File: src/rtl/bubble_sorter_pkg.sv
// Shared types and sizing helpers for the bubble sorter.
package bubble_sorter_pkg;

  typedef enum logic [1:0] {LOAD, SORT, DRAIN} state_t;

  localparam int DEF_DEPTH = 4;

  // Worst-case number of compare cycles for a job of the given depth.
  function automatic int max_cmp(input int depth);
    return depth * (depth - 1) / 2;
  endfunction

  localparam int IDX_W = $clog2(DEF_DEPTH);
  localparam int CNT_W = $clog2(max_cmp(DEF_DEPTH) + 1);

endpackage

File: src/rtl/bsort_cmp_swap.sv
// Combinational compare-swap of one adjacent pair; equal words keep their order.
module bsort_cmp_swap #(
  parameter int DATA_W = 4
) (
  input  logic [DATA_W-1:0] a,
  input  logic [DATA_W-1:0] b,
  output logic [DATA_W-1:0] lo,
  output logic [DATA_W-1:0] hi,
  output logic              swap
);
  assign swap = a > b;
  assign lo   = swap ? b : a;
  assign hi   = swap ? a : b;
endmodule

File: src/rtl/bubble_sorter.sv
// In-place bubble sort engine: load DEPTH words, one compare-swap per clock, drain ascending.
// Optional swap counter port enabled by defining SWAP_CNT_EN.
module bubble_sorter
  import bubble_sorter_pkg::*;
#(
  parameter  int DEPTH    = 4,
  parameter  int DATA_W   = 4,
  localparam int IDX_BITS = $clog2(DEPTH),
  localparam int CNT_BITS = $clog2(max_cmp(DEPTH) + 1)
) (
  input  logic              clk,
  input  logic              rst,
  input  logic              in_valid,
  input  logic [DATA_W-1:0] in_data,
  output logic              in_ready,
  output logic              out_valid,
  output logic [DATA_W-1:0] out_data,
  output logic              out_last,
  input  logic              out_ready,
  output logic              busy
`ifdef SWAP_CNT_EN
  ,
  output logic [CNT_BITS-1:0] swap_cnt
`endif
);

  localparam logic [IDX_BITS-1:0] LAST_IDX = IDX_BITS'(DEPTH - 1);
  localparam logic [IDX_BITS-1:0] LAST_CMP = IDX_BITS'(DEPTH - 2);

  state_t state, state_nxt;
  logic [DEPTH-1:0][DATA_W-1:0] mem;
  logic [IDX_BITS-1:0] wr_idx, rd_idx, cmp_idx, cmp_nxt, pass;
  logic pass_swap;
  logic [DATA_W-1:0] lo, hi;
  logic swap, pass_end, sort_done, load_done;

  assign cmp_nxt   = cmp_idx + IDX_BITS'(1);
  // Pass p ends at pair index DEPTH-2-p; the tail above it is already in place.
  assign pass_end  = cmp_idx == (LAST_CMP - pass);
  assign sort_done = (!pass_swap && !swap) || (pass == LAST_CMP);
  assign load_done = in_valid && (wr_idx == LAST_IDX);

  bsort_cmp_swap #(.DATA_W(DATA_W)) u_cmp (
    .a    (mem[cmp_idx]),
    .b    (mem[cmp_nxt]),
    .lo   (lo),
    .hi   (hi),
    .swap (swap)
  );

  always_ff @(posedge clk or posedge rst) begin
    if (rst) state <= LOAD;
    else     state <= state_nxt;
  end

  always_comb begin
    state_nxt = state;
    in_ready  = 1'b0;
    out_valid = 1'b0;
    out_last  = 1'b0;
    out_data  = '0;
    busy      = 1'b0;
    case (state)
      LOAD: begin
        in_ready = 1'b1;
        if (load_done) state_nxt = SORT;
      end
      SORT: begin
        busy = 1'b1;
        if (pass_end && sort_done) state_nxt = DRAIN;
      end
      DRAIN: begin
        busy      = 1'b1;
        out_valid = 1'b1;
        out_data  = mem[rd_idx];
        out_last  = rd_idx == LAST_IDX;
        if (out_ready && out_last) state_nxt = LOAD;
      end
      default: state_nxt = LOAD;
    endcase
  end

  always_ff @(posedge clk or posedge rst) begin
    if (rst) begin
      mem       <= '0;
      wr_idx    <= '0;
      rd_idx    <= '0;
      cmp_idx   <= '0;
      pass      <= '0;
      pass_swap <= 1'b0;
    end else begin
      case (state)
        LOAD: if (in_valid) begin
          mem[wr_idx] <= in_data;
          if (wr_idx == LAST_IDX) begin
            wr_idx    <= '0;
            cmp_idx   <= '0;
            pass      <= '0;
            pass_swap <= 1'b0;
          end else begin
            wr_idx <= wr_idx + IDX_BITS'(1);
          end
        end
        SORT: begin
          if (swap) begin
            mem[cmp_idx] <= lo;
            mem[cmp_nxt] <= hi;
          end
          if (pass_end) begin
            cmp_idx   <= '0;
            pass_swap <= 1'b0;
            if (sort_done) rd_idx <= '0;
            else           pass   <= pass + IDX_BITS'(1);
          end else begin
            cmp_idx   <= cmp_nxt;
            pass_swap <= pass_swap | swap;
          end
        end
        DRAIN: if (out_ready) begin
          if (rd_idx == LAST_IDX) rd_idx <= '0;
          else                    rd_idx <= rd_idx + IDX_BITS'(1);
        end
        default: ;
      endcase
    end
  end

`ifdef SWAP_CNT_EN
  // Cleared on SORT entry, then held until the next job starts sorting.
  always_ff @(posedge clk or posedge rst) begin
    if (rst)                             swap_cnt <= '0;
    else if (state == LOAD && load_done) swap_cnt <= '0;
    else if (state == SORT && swap)      swap_cnt <= swap_cnt + CNT_BITS'(1);
  end
`endif

endmodule
File: config.mk
export PLATFORM = asap7
export DESIGN_NAME = bubble_sorter
export DESIGN_NICKNAME = d
export VERILOG_FILES = /design/src/rtl/bubble_sorter_pkg.sv /design/src/rtl/bsort_cmp_swap.sv /design/src/rtl/bubble_sorter.sv
export SDC_FILE = /design/constraint.sdc
export NUM_CORES = 1
export LEC_CHECK = 0
export ABC_AREA = 1
export BUFFER_PORTS_ARGS = -buffer_cell BUFx2_ASAP7_75t_R
export CORE_UTILIZATION = 45
export CORNER = BC
export DETAILED_ROUTE_END_ITERATION = 8
export GPL_TIMING_DRIVEN = 0
export PLACE_DENSITY = 0.64
export SYNTH_ARGS = -nofsm -noshare
export SYNTH_HDL_FRONTEND = slang
export SYNTH_SLANG_ARGS = --single-unit
File: constraint.sdc
# times in ps, capacitances in fF
create_clock -name clk -period 310 [get_ports clk]
set_clock_uncertainty 5 [all_clocks]
set_input_delay 15.5 -clock clk [delete_from_list [all_inputs] [get_ports clk]]
set_output_delay 15.5 -clock clk [all_outputs]
set_load 10 [all_outputs]
==> impl_results.md, run 1 <==
- Status: complete, no violations
- Total routed wirelength: 946 um
- Io pins: 16
- CP Class: reg -> reg
- Drt wl/cell: around 1.9 um
- TritonCTS clock tree: done
- First-pass GRT wire length: around 1500 um
- Final worst path period share: 95.7%
- Post-synth top flop: DFFASRHQNx1
- Min cycle time layout: between 200 and 300 ps
- Top-count cell post-synth: AOI21x1
- Most instantiated cells after synthesis: AOI21x1, NOR2x1, INVx1, NAND2x1, DFFASRHQNx1
- # fillers: 546
- RePlAce Congestion: about 0.54
- Post-DR vias/cell: ~6.6
- Final worst slack: between 10 and 15 ps
- Sequential cell area: ~10 sq um
- YS warnings: 1
- Relative max-transition margin: a little under half
- Drt first pass iters: 4
- CTS Sinks: 27
- Die X: between 10 and 15 um
- Async set-reset flop share out of synthesis: 100%
- # DRC: 0
- Area of the die: about 140 sq um
- Starting Density: 46.0%
- CP Max Fanout: 10
- DR vias: between 3k and 4k
- Layout cell share with drive strength beyond 1: 21.3%
- Die Ht: 11.9 um
- Cells after Synth: between 300 and 400
- Core area: 96.1 sq um
- GRT Overall Usage: ~8.3%
- Worst skew pair latency: approximately 40 ps
- Syn Area/Cell: roughly 0.12 sq um
- Peak Freq: approximately 3.4 GHz
- Overflow after GRT: 0
- Count of cell types in the netlist: 30
- Critical Path End Type: flip-flop
- Hold Path Stages: 4
- Clock-pin transition on the worst setup and hold timing paths: 37 ps
- Clk buf depth: 2
- Root Buffer: BUFx2
- Required @ worst endpoint: about 330 ps
- CP Launch Type: flip-flop
- Post-Route Utilization: a little over half
- Yosys reg bits: 27
- CTS Buf Count: 3
- FF-to-FF path depth: 16
- Hold violation count in the final report: 0
- Largest net degree at the start of global routing: 28
- Area Overhead vs Synth: 13.4%
- Crit path arrival time: 319 ps
- Cell taking the most area after synthesis: DFFASRHQNx1
- Post-DP Area: around 49 sq um
- Synth area leaders: DFFASRHQNx1, AOI21x1, NOR2x1
- Number of global-route vias before repair: 2983
- Final net count: between 400 and 500
- Worst Tran Pin Value: 171 ps
- Hold Path Class: in -> reg
- ANT nets after route: 0
- N_diodes: 0
- Multi-input logic area: between 20 and 30 sq um
- Post-synthesis sequential area ratio: between 20% and 30%
- Cell Area, Synth: about 44 sq um
- Row cnt: 36
- DP Worst Slack: -12.7 ps
- Max_cap viols: 0
- # H-tree levels: 1
- Pins Over Slew Limit: 0
- Initial DRC Count: 66
- Design area: 50.1 sq um
- Detailed placer's ending HPWL: ~750 um
- Share of the synthesized area in the top cell type: 23.2%
- RSZ-0062 raised after global routing: no
- Port Buffers: 15
- Final setup viols: 0
-- sequential cells by signal (all words and copies together) (netlist names) --
name and cells:
cmp_idx 2, mem 16, pass 2, pass_swap 1, rd_idx 2, state 2
wr_idx 2
-- worst paths after layout --
kind | startpoint | to | slack [ps]
worst max-delay path | cmp_idx[0] | mem[10] | 13
worst min-delay path | in_data[0] | mem[4] | 0.2
worst max register to register | cmp_idx[0] | mem[10] | 13
worst min register to register | pass[1] | pass[1] | 39
max in group asynchronous | rst | mem[5] | 262
min in group asynchronous | rst | state[1] | 7
-- critical path, cell delays in order (launching register included) --
cell and delay [ps]:
DFFASRHQNx1 53, BUFx12f 21, INVx8 12, NAND2x2 11, BUFx12f 16, INVx4 8
AOI22x1 10, NAND2x2 18, NOR2x2 9, NOR2x1 9, OAI21x1 15, AOI21x1 20
INVx4 10, BUFx12f 16, NAND2x2 15, NOR2x1 14, AOI21x1 9
-- routing by layer --
metal | vias up | wire length [um] | global-route usage [%]
M4 | 14 | 61 | 0.810
M5 | 0 | 11 | 1.02
M7 | - | 0 | 0
M3 | 132 | 479 | 17.7
M1 | 1271 | - | -
M2 | 1823 | 393 | 20.5
M6 | 0 | 0 | 0
-- final cells by class --
class,instances,share of cell area [%]
multi-input cells,269,58.3
flip-flops and latches,27,20.4
plain buffers,14,4.86
inverters,47,4.71
repair buffers,29,4.54
well taps,72,4.19
tie cells,27,2.36
clock buffers,3,0.436
clock inverters,1,0.175
-- cell usage in the layout, fill, tap and decap left out, drive strengths merged --
master | netlist | routed
AND2 | 10 | 10
AND3 | 16 | 16
AO21 | 22 | 22
AO22 | 5 | 5
AO32 | 1 | 1
AOI21 | 66 | 66
AOI211 | 3 | 3
AOI22 | 3 | 3
BUF | 14 | 46
DFFASRHQN | 27 | 27
INV | 47 | 48
NAND2 | 51 | 51
NAND3 | 2 | 2
NOR2 | 52 | 52
NOR3 | 7 | 7
OA21 | 3 | 3
OAI21 | 19 | 19
OAI22 | 5 | 5
TIEHI | 1 | 27
XNOR2 | 1 | 1
XOR2 | 3 | 3
-- what timing repair did --
item                                    CTS  global route
setup buffers                             3             4
endpoints found under the setup margin   16             9
gates cloned                              0             0
gates resized for setup                   0             2
hold endpoints to repair                 19             0
pin swaps                                 2             2
hold buffers                              7             0
-- cells by family (layout without fill, tap and decap cells) --
| logic type | count (synthesis) | in the layout | synth area share, % |
|---|---|---|---|
| buffers and inverters | 61 | 94 | 10.9 |
| AND/OR/NAND/NOR | 138 | 138 | 31.4 |
| other | 1 | 27 | 0.0990 |
| XOR/XNOR | 4 | 4 | 1.45 |
| AO/OA/AOI/OAI | 127 | 127 | 33.1 |
| flip-flops | 27 | 27 | 23.2 |
-- per-stage QoR --
step / instances / hold slack, ps / TNS, ps
3_5_place_dp: 471 / 31.6 / -114
5_1_grt: 489 / 1.20 / 0
4_1_cts: 485 / 0.588 / 0
2_1_floorplan: 384 / 18.3 / 0
3_3_place_gp: 471 / 32.3 / -110
6_report: 489 / 0.225 / 0
Power of run 1 is left out: the tool's default activity adds up to more than one toggle a clock period on the data nets, which glitch-free logic cannot reach.
==> run 2, diff against run 1 <==
--- a/config.mk
+++ b/config.mk
@@ -14,4 +14,6 @@
 export PLACE_DENSITY = 0.64
 export SYNTH_ARGS = -nofsm -noshare
 export SYNTH_HDL_FRONTEND = slang
+export SYNTH_HIERARCHICAL = 1
+export SYNTH_MINIMUM_KEEP_SIZE = 0
 export SYNTH_SLANG_ARGS = --single-unit
==> constraint.sdc (replaced) <==
# times in ps, capacitances in fF
create_clock -name clk -period 310 [get_ports clk]
set_clock_uncertainty 5 [all_clocks]
set_input_delay 62 -clock clk [delete_from_list [all_inputs] [get_ports clk]]
set_output_delay 62 -clock clk [all_outputs]
set_load 10 [all_outputs]
==> impl_results.md, run 2 <==
- Status: finished, violations left
- Failing checks: negative setup slack
- GRT Overall Usage: 8.31% (-0.017 points)
- Yosys reg bits: 27 (unchanged)
- Hold Path Class: in -> reg
- Lkg Pwr: roughly 27 nW
- RSZ-0062 raised after global routing: yes
- CP Class: reg -> reg
- Worst r2r src: cmp_idx[0]
- Reg2reg end: pass[0]
- DR WL M3: 437 um (-8.8%)
- Relative max-transition margin: 46.1% (-0.46 points)
- N_diodes: 0 (unchanged)
- Worst skew pair latency: 40 ps (about the same)
- Crit path launch: cmp_idx[0]
- Area of the die: 125 sq um (-12%)
- Power Dens Cells: approximately 34000 nW/um^2
- Detailed placer's ending HPWL: 629 um (-16%)
- Port Buffers: 15 (unchanged)
- DP Worst Slack: -47.4 ps (-34.8 ps)
- Synth area leaders: DFFASRHQNx1, OAI21x1, NAND2x1
- Initial DRC Count: 57 (-14%)
- CP Launch Type: flip-flop
- Root Buffer: BUFx2
- Overflow after GRT: 0 (unchanged)
- M4 Wirelength: 51 um (-16%)
- Row cnt: 33 (-8.3%)
- Max reg flops: 16 (unchanged)
- Drt wl/cell: 1.87 um (-3.5%)
- DR vias: 2941 (-9.2%)
- Most flop-heavy register: mem
- Hold Path Stages: 3 (-1)
- Share of the synthesized area in the top cell type: 26.9% (+3.8 points)
- End of the critical path: pass[0]
- Final setup viols: 4 (+4)
- Crit path arrival time: 335 ps (+17 ps)
- Final worst path period share: 101% (+5.1 points)
- Clock-pin transition on the worst setup and hold timing paths: 36 ps (about the same)
- Max_cap viols: 0 (unchanged)
- CTS Buf Count: 3 (unchanged)
- Cell taking the most area after synthesis: DFFASRHQNx1
- CTS Sinks: 27 (unchanged)
- M2 wire length: 306 um (-22%)
- YS warnings: 33 (+32)
- Area Overhead vs Synth: 20.9%
- Total negative slack: -5.84 ps (-5.84 ps)
- Worst Tran Pin Value: 173 ps (+1.48 ps)
- Syn Area/Cell: 0.125 sq um (+1.7%)
- Final net count: 383 (-10%)
- Layout cell share with drive strength beyond 1: 30.7% (+9.4 points)
- Post-synthesis sequential area ratio: 26.9% (+3.8 points)
- Peak VDD IR: roughly 5900 uV
- Clk buf depth: 2 (unchanged)
- FF-to-FF path depth: 16 (unchanged)
- Most frequent cells in the layout: OAI21x1, INVx1, NAND2x1, DFFASRHQNx1, TIEHIx1
- Drt first pass iters: 3 (-1)
- Hold violation count in the final report: 0 (unchanged)
- Die Ht: 11.2 um (-6.0%)
- Largest net degree at the start of global routing: 28 (unchanged)
- Cell Area, Synth: 38.0 sq um (-14%)
- # H-tree levels: 1 (unchanged)
- Post-DR vias/cell: 6.68 (+0.88%)
- Number of global-route vias before repair: 2765 (-7.3%)
- Cells after Synth: 303 (-15%)
- First-pass GRT wire length: 1330 um (-9.2%)
- Starting Density: 46.7% (+0.75 points)
- Io pins: 16 (unchanged)
- Async set-reset flop share out of synthesis: 100% (unchanged)
- # DRC: 0 (unchanged)
- Final worst slack: -2.50 ps (-15.7 ps)
- Count of cell types in the netlist: 27 (-10%)
- Required @ worst endpoint: 333 ps (about the same)
- Die X: 11.2 um (-6.0%)
- Total routed wirelength: 821 um (-13%)
- TritonCTS clock tree: done
- Critical Path End Type: flip-flop
- Register-to-Register Setup Slack: -2 ps (-16 ps)
- RePlAce Congestion: 0.585 (+7.8%)
- Min cycle time layout: 312 ps (+15.7 ps)
- Top-count cell post-synth: NAND2x1
- Total power: approximately 1.5 mW
- Post-synth top flop: DFFASRHQNx1
- Pins Over Slew Limit: 0 (unchanged)
- Peak Freq: 3.20 GHz (-5.0%)
- Most instantiated cells after synthesis: NAND2x1, INVx1, OAI21x1
- ANT nets after route: 0 (unchanged)
- Core area: 81.3 sq um (-15%)
- CP Max Fanout: 5 (-5)
- Commonest non-fill, non-tap cell in the layout: OAI21x1
-- run 2: cell count changes in the layout (fill, tap and decap cells not counted), moves of 8 or more --
cell / delta
NOR2x1: -25
BUFx6f: +8
BUFx3: +19
AOI21x1: -56
BUFx2: -8
AO21x1: -10
AO22x1: +17
OAI21x1: +18
NAND2x1: -10
AND3x1: -8
AOI22x1: +15
-- run 2: area by class of cell --
class                           count  area [sq um]
Buffer                             13          1.49
Clock buffer                        4         0.292
Fill cell                         491          35.3
Inverter                           47          2.29
Multi-Input combinational cell    214          24.9
Sequential cell                    27          10.2
Tap cell                           66          1.92
Tie cell                           27          1.18
Timing Repair Buffer               42          3.67
-- run 2: routing by layer --
metal / vias up / share of wire (%) / track usage [%]
M1: 1160 / - / -
M2: 1632 / 37 / 18.4
M4: 21 / 6.2 / 1.46
M6: 0 / 0 / 0
M5: 0 / 3.0 / 2.36
M3: 128 / 53 / 17.9
M7: - / 0 / 0
-- run 2: power breakdown --
part	internal [mW]	total [mW]	switching, mW
Clock	0.0174	0.0579	0.0405
Combinational	0.489	1.26	0.767
Sequential	0.188	0.235	0.0466
Total	0.695	1.55	0.854
-- run 2: cells by family (layout without fill, tap and decap cells) --
kind of cell,count (synthesis),in the layout,share of synthesized area [%]
other cells,1,27,0.115
buf+inv,61,106,9.44
flops,27,27,26.9
compound gates,117,117,38.3
simple gates,93,93,23.6
xor+xnor,4,4,1.69
-- run 2: worst min path at each step --
stage / from / end
floorplan: mem[10] / mem[10]
global placement: mem[8] / mem[8]
detailed placement: mem[8] / mem[8]
CTS: in_data[0] / mem[4]
global route: in_data[3] / mem[7]
finish: in_data[3] / mem[7]
-- run 2: metrics by stage --
| step | hold WS (ps) | utilization [%] | std cells | cell area, sq um |
|---|---|---|---|---|
| floorplan | 42.2 | - | 329 | 39.5 |
| global placement | 44.8 | 52.3 | 410 | 42.5 |
| detailed placement | 45.0 | 52.3 | 410 | 42.5 |
| CTS | 32.9 | 55.3 | 436 | 44.9 |
| global route | 33.1 | 56.5 | 440 | 46.0 |
| finish | 32.6 | 56.5 | 440 | 46.0 |
-- run 2: worst max-delay path, cell delays in order, from the launching register on --
cell         delay, ps
DFFASRHQNx1         61
NOR2x1              19
BUFx2               21
AO22x1              19
AO221x1             27
INVx2               14
NAND2x1              9
NAND2x1             12
AOI21x1             11
NOR2x1              17
INVx1                8
AO22x2              23
NOR2x2              10
NOR2x1              12
NOR2x1              14
NAND2x1              9
NAND2x1              9
-- run 2: repair_timing --
item,in CTS,in global routing
cloned,0,1
setup endpoints to repair,22,22
gates resized for setup,6,12
hold endpoints to repair,0,0
pin swaps,10,12
hold buffers,0,0
setup buffers,23,4
Note: power is estimated with default switching activity, not from simulation.
==> run 3, diff against run 2 <==
--- a/config.mk
+++ b/config.mk
@@ -7,11 +7,13 @@
 export LEC_CHECK = 0
 export ABC_AREA = 1
 export BUFFER_PORTS_ARGS = -buffer_cell BUFx2_ASAP7_75t_R
+export CELL_PAD_IN_SITES_DETAIL_PLACEMENT = 0
+export CELL_PAD_IN_SITES_GLOBAL_PLACEMENT = 1
 export CORE_UTILIZATION = 45
 export CORNER = BC
 export DETAILED_ROUTE_END_ITERATION = 8
 export GPL_TIMING_DRIVEN = 0
-export PLACE_DENSITY = 0.64
+export PLACE_DENSITY = 0.76
 export SYNTH_ARGS = -nofsm -noshare
 export SYNTH_HDL_FRONTEND = slang
 export SYNTH_HIERARCHICAL = 1
==> impl_results.md, run 3 (synthesis gave the netlist of run 2 again) <==
- Status: complete, no violations
- DR vias: 3015 (+2.5%)
- CTS Sinks: 27 (unchanged)
- Drt wl/cell: 1.90 um (+1.7%)
- Drt first pass iters: 3 (unchanged)
- Max reg flops: 16 (unchanged)
- Initial DRC Count: 68 (+19%)
- Clock-pin transition on the worst setup and hold timing paths: 37 ps (about the same)
- Die X: 11.2 um (unchanged)
- Relative max-transition margin: 46.8% (+0.76 points)
- Hold violation count in the final report: 0 (unchanged)
- Detailed placer's ending HPWL: 651 um (+3.4%)
- CP Class: reg -> reg
- Largest net degree at the start of global routing: 28 (unchanged)
- Buffer and inverter count on the worst path: 3 (unchanged)
- Total routed wirelength: 846 um (+3.0%)
- Io pins: 16 (unchanged)
- GRT Overall Usage: 8.28% (-0.030 points)
- Final worst slack: 1.01 ps (+3.51 ps)
- Commonest non-fill, non-tap cell in the layout: NAND2x1
- Slowest cell delay on critical path: 48 ps (-13 ps)
- Most frequent cells in the layout: NAND2x1, OAI21x1, INVx1, BUFx3
- FF-to-FF path depth: 15 (-1)
- CP top delay family: compound AO/OA/AOI/OAI gates
- Final non-filler cell total: 446 (+1.4%)
- Area of the die: 125 sq um (unchanged)
- Hold Path Class: in -> reg
- Clk pwr share: 4.8% (+1.1 points)
- Worst r2r src: cmp_idx[1]
- Peak VDD IR: 7000 uV (+19%)
- Crit path arrival time: 333 ps (-3 ps)
- Post-DR vias/cell: 6.76 (+1.1%)
- Most flop-heavy register: mem
- # DRC: 0 (unchanged)
- Power Dens Cells: 34200 nW/um^2 (+1.5%)
- Worst skew pair latency: 39 ps (about the same)
- Pins Over Slew Limit: 0 (unchanged)
- Area Overhead vs Synth: 22.6%
- Root Buffer: BUFx2
- Min cycle time layout: 309 ps (-3.51 ps)
- Internal power: 0.735 mW (+5.8%)
- Final net count: 389 (+1.6%)
- Final setup viols: 0 (-4)
- Sw frac: 53.9% (-1.2 points)
- DP Worst Slack: -54.4 ps (-6.98 ps)
- Combinational share of power: 80.6% (-0.5 points)
- Die Ht: 11.2 um (unchanged)
- Starting Density: 46.7% (unchanged)
- # H-tree levels: 1 (unchanged)
- Port Buffers: 15 (unchanged)
- Critical path's most frequent cell: NAND2x1
- ANT nets after route: 0 (unchanged)
- First-pass GRT wire length: 1330 um (about the same)
- CTS Buf Count: 3 (unchanged)
- Total negative slack: 0 ps (+5.84 ps)
- Worst Tran Pin Value: 170 ps (-2.44 ps)
- # fillers: 471 (-4.1%)
- Number of global-route vias before repair: 2671 (-3.4%)
- Hold worst-path end: mem[4]
- Clk buf depth: 2 (unchanged)
- Peak Freq: 3.24 GHz (+1.1%)
- Register-to-Register Setup Slack: 1 ps (+4 ps)
- CP max stage cell: DFFASRHQNx1
- Row cnt: 33 (unchanged)
- N_diodes: 0 (unchanged)
- Max_cap viols: 0 (unchanged)
- RSZ-0062 raised after global routing: yes
- TritonCTS clock tree: done
- Final hold slack: 32.8 ps (+0.241 ps)
- Hold Path Stages: 3 (unchanged)
- Core area: 81.3 sq um (unchanged)
- Final worst path period share: 99.7% (-1.1 points)
- Sw Pwr: 0.859 mW (+0.60%)
- Critical Path End Type: flip-flop
- CP Launch Type: flip-flop
- Required @ worst endpoint: 334 ps (about the same)
- CP Max Fanout: 6 (+1)
- Worst Hold Launch: in_data[0]
- Placed Cells incl. Taps: 410 (unchanged)
- Reg2reg end: state[1]
- Reg power frac: 14.6% (-0.6 points)
- Total power: 1.59 mW (+2.9%)
- Lkg Pwr: 27.6 nW (+2.4%)
- RePlAce Congestion: 0.569 (-2.6%)
- CP cell instances: BUFx6f > BUFx6f > NOR2x2 > AO22x1 > AO221x2 > NAND2x1 > NAND2x1 > AOI21x1 > NOR2x1 > INVx1 > AO22x2 > NOR2x2 > AOI21x1 > NAND2x1 > OAI21x1
- Overflow after GRT: 0 (unchanged)
- Layout cell share with drive strength beyond 1: 29.7% (-1.0 points)
run 3: timing repair:
item | 4_1_cts | 5_1_grt
setup endpoints to repair | 22 | 22
setup buffers | 24 | 8
pin swaps | 11 | 17
gates cloned | 2 | 0
resized for setup | 18 | 2
hold buffers | 0 | 0
run 3: layout make-up:
| cell class | count | area [sq um] | area share [%] |
|---|---|---|---|
| Tie cell | 27 | 1.18 | 2.53 |
| Clock buffer | 4 | 0.452 | 0.970 |
| Sequential cell | 27 | 10.2 | 22.0 |
| Buffer | 12 | 1.40 | 3.00 |
| Inverter | 47 | 2.35 | 5.04 |
| Multi-Input combinational cell | 215 | 24.6 | 52.8 |
| Timing Repair Buffer | 48 | 4.45 | 9.54 |
| Tap cell | 66 | 1.92 | 4.13 |
run 3: per-stage QoR:
stage,instance area (sq um),util [%]
2_1_floorplan,39.5,-
3_3_place_gp,42.5,52.3
3_5_place_dp,42.5,52.3
4_1_cts,45.8,56.3
5_1_grt,46.6,57.3
6_report,46.6,57.3
run 3: how the worst max path moves through the flow:
stage,slack [ps],cells after the start,to,from
2_1_floorplan,-20,17,pass[0],cmp_idx[0]
3_3_place_gp,-51,14,state[1],cmp_idx[0]
3_5_place_dp,-54,14,state[1],cmp_idx[0]
4_1_cts,0.06,18,rd_idx[0],cmp_idx[1]
5_1_grt,-8,16,state[1],cmp_idx[1]
6_report,1,15,state[1],cmp_idx[1]
run 3: metal layers:
metal  share of wire (%)  up-vias  wire (um)  track usage [%]
M3                    49      154        414             16.4
M7                     0        -          0                0
M4                   7.9        9         67             1.30
M6                     0        0          0                0
M2                    42     1679        358             21.7
M1                     -     1173          -                -
M5                  0.71        0          6            0.641
run 3: power by group through the flow:
stage	clock, mW	combinational, mW	sequential, mW
after floorplan	0	0.960	0.235
after global routing	0.0804	1.33	0.237
after CTS	0.0767	1.22	0.234
final	0.0760	1.28	0.233
after detailed placement	0	1.07	0.243
after global placement	0	1.07	0.242
run 3: worst register-to-register path, delay by kind of cell (launching register included):
kind,cells,stage delay (ps)
and+or+nand+nor,6,77
buffers and inverters,3,42
DFF,1,48
AOI/OAI and AO/OA,6,127
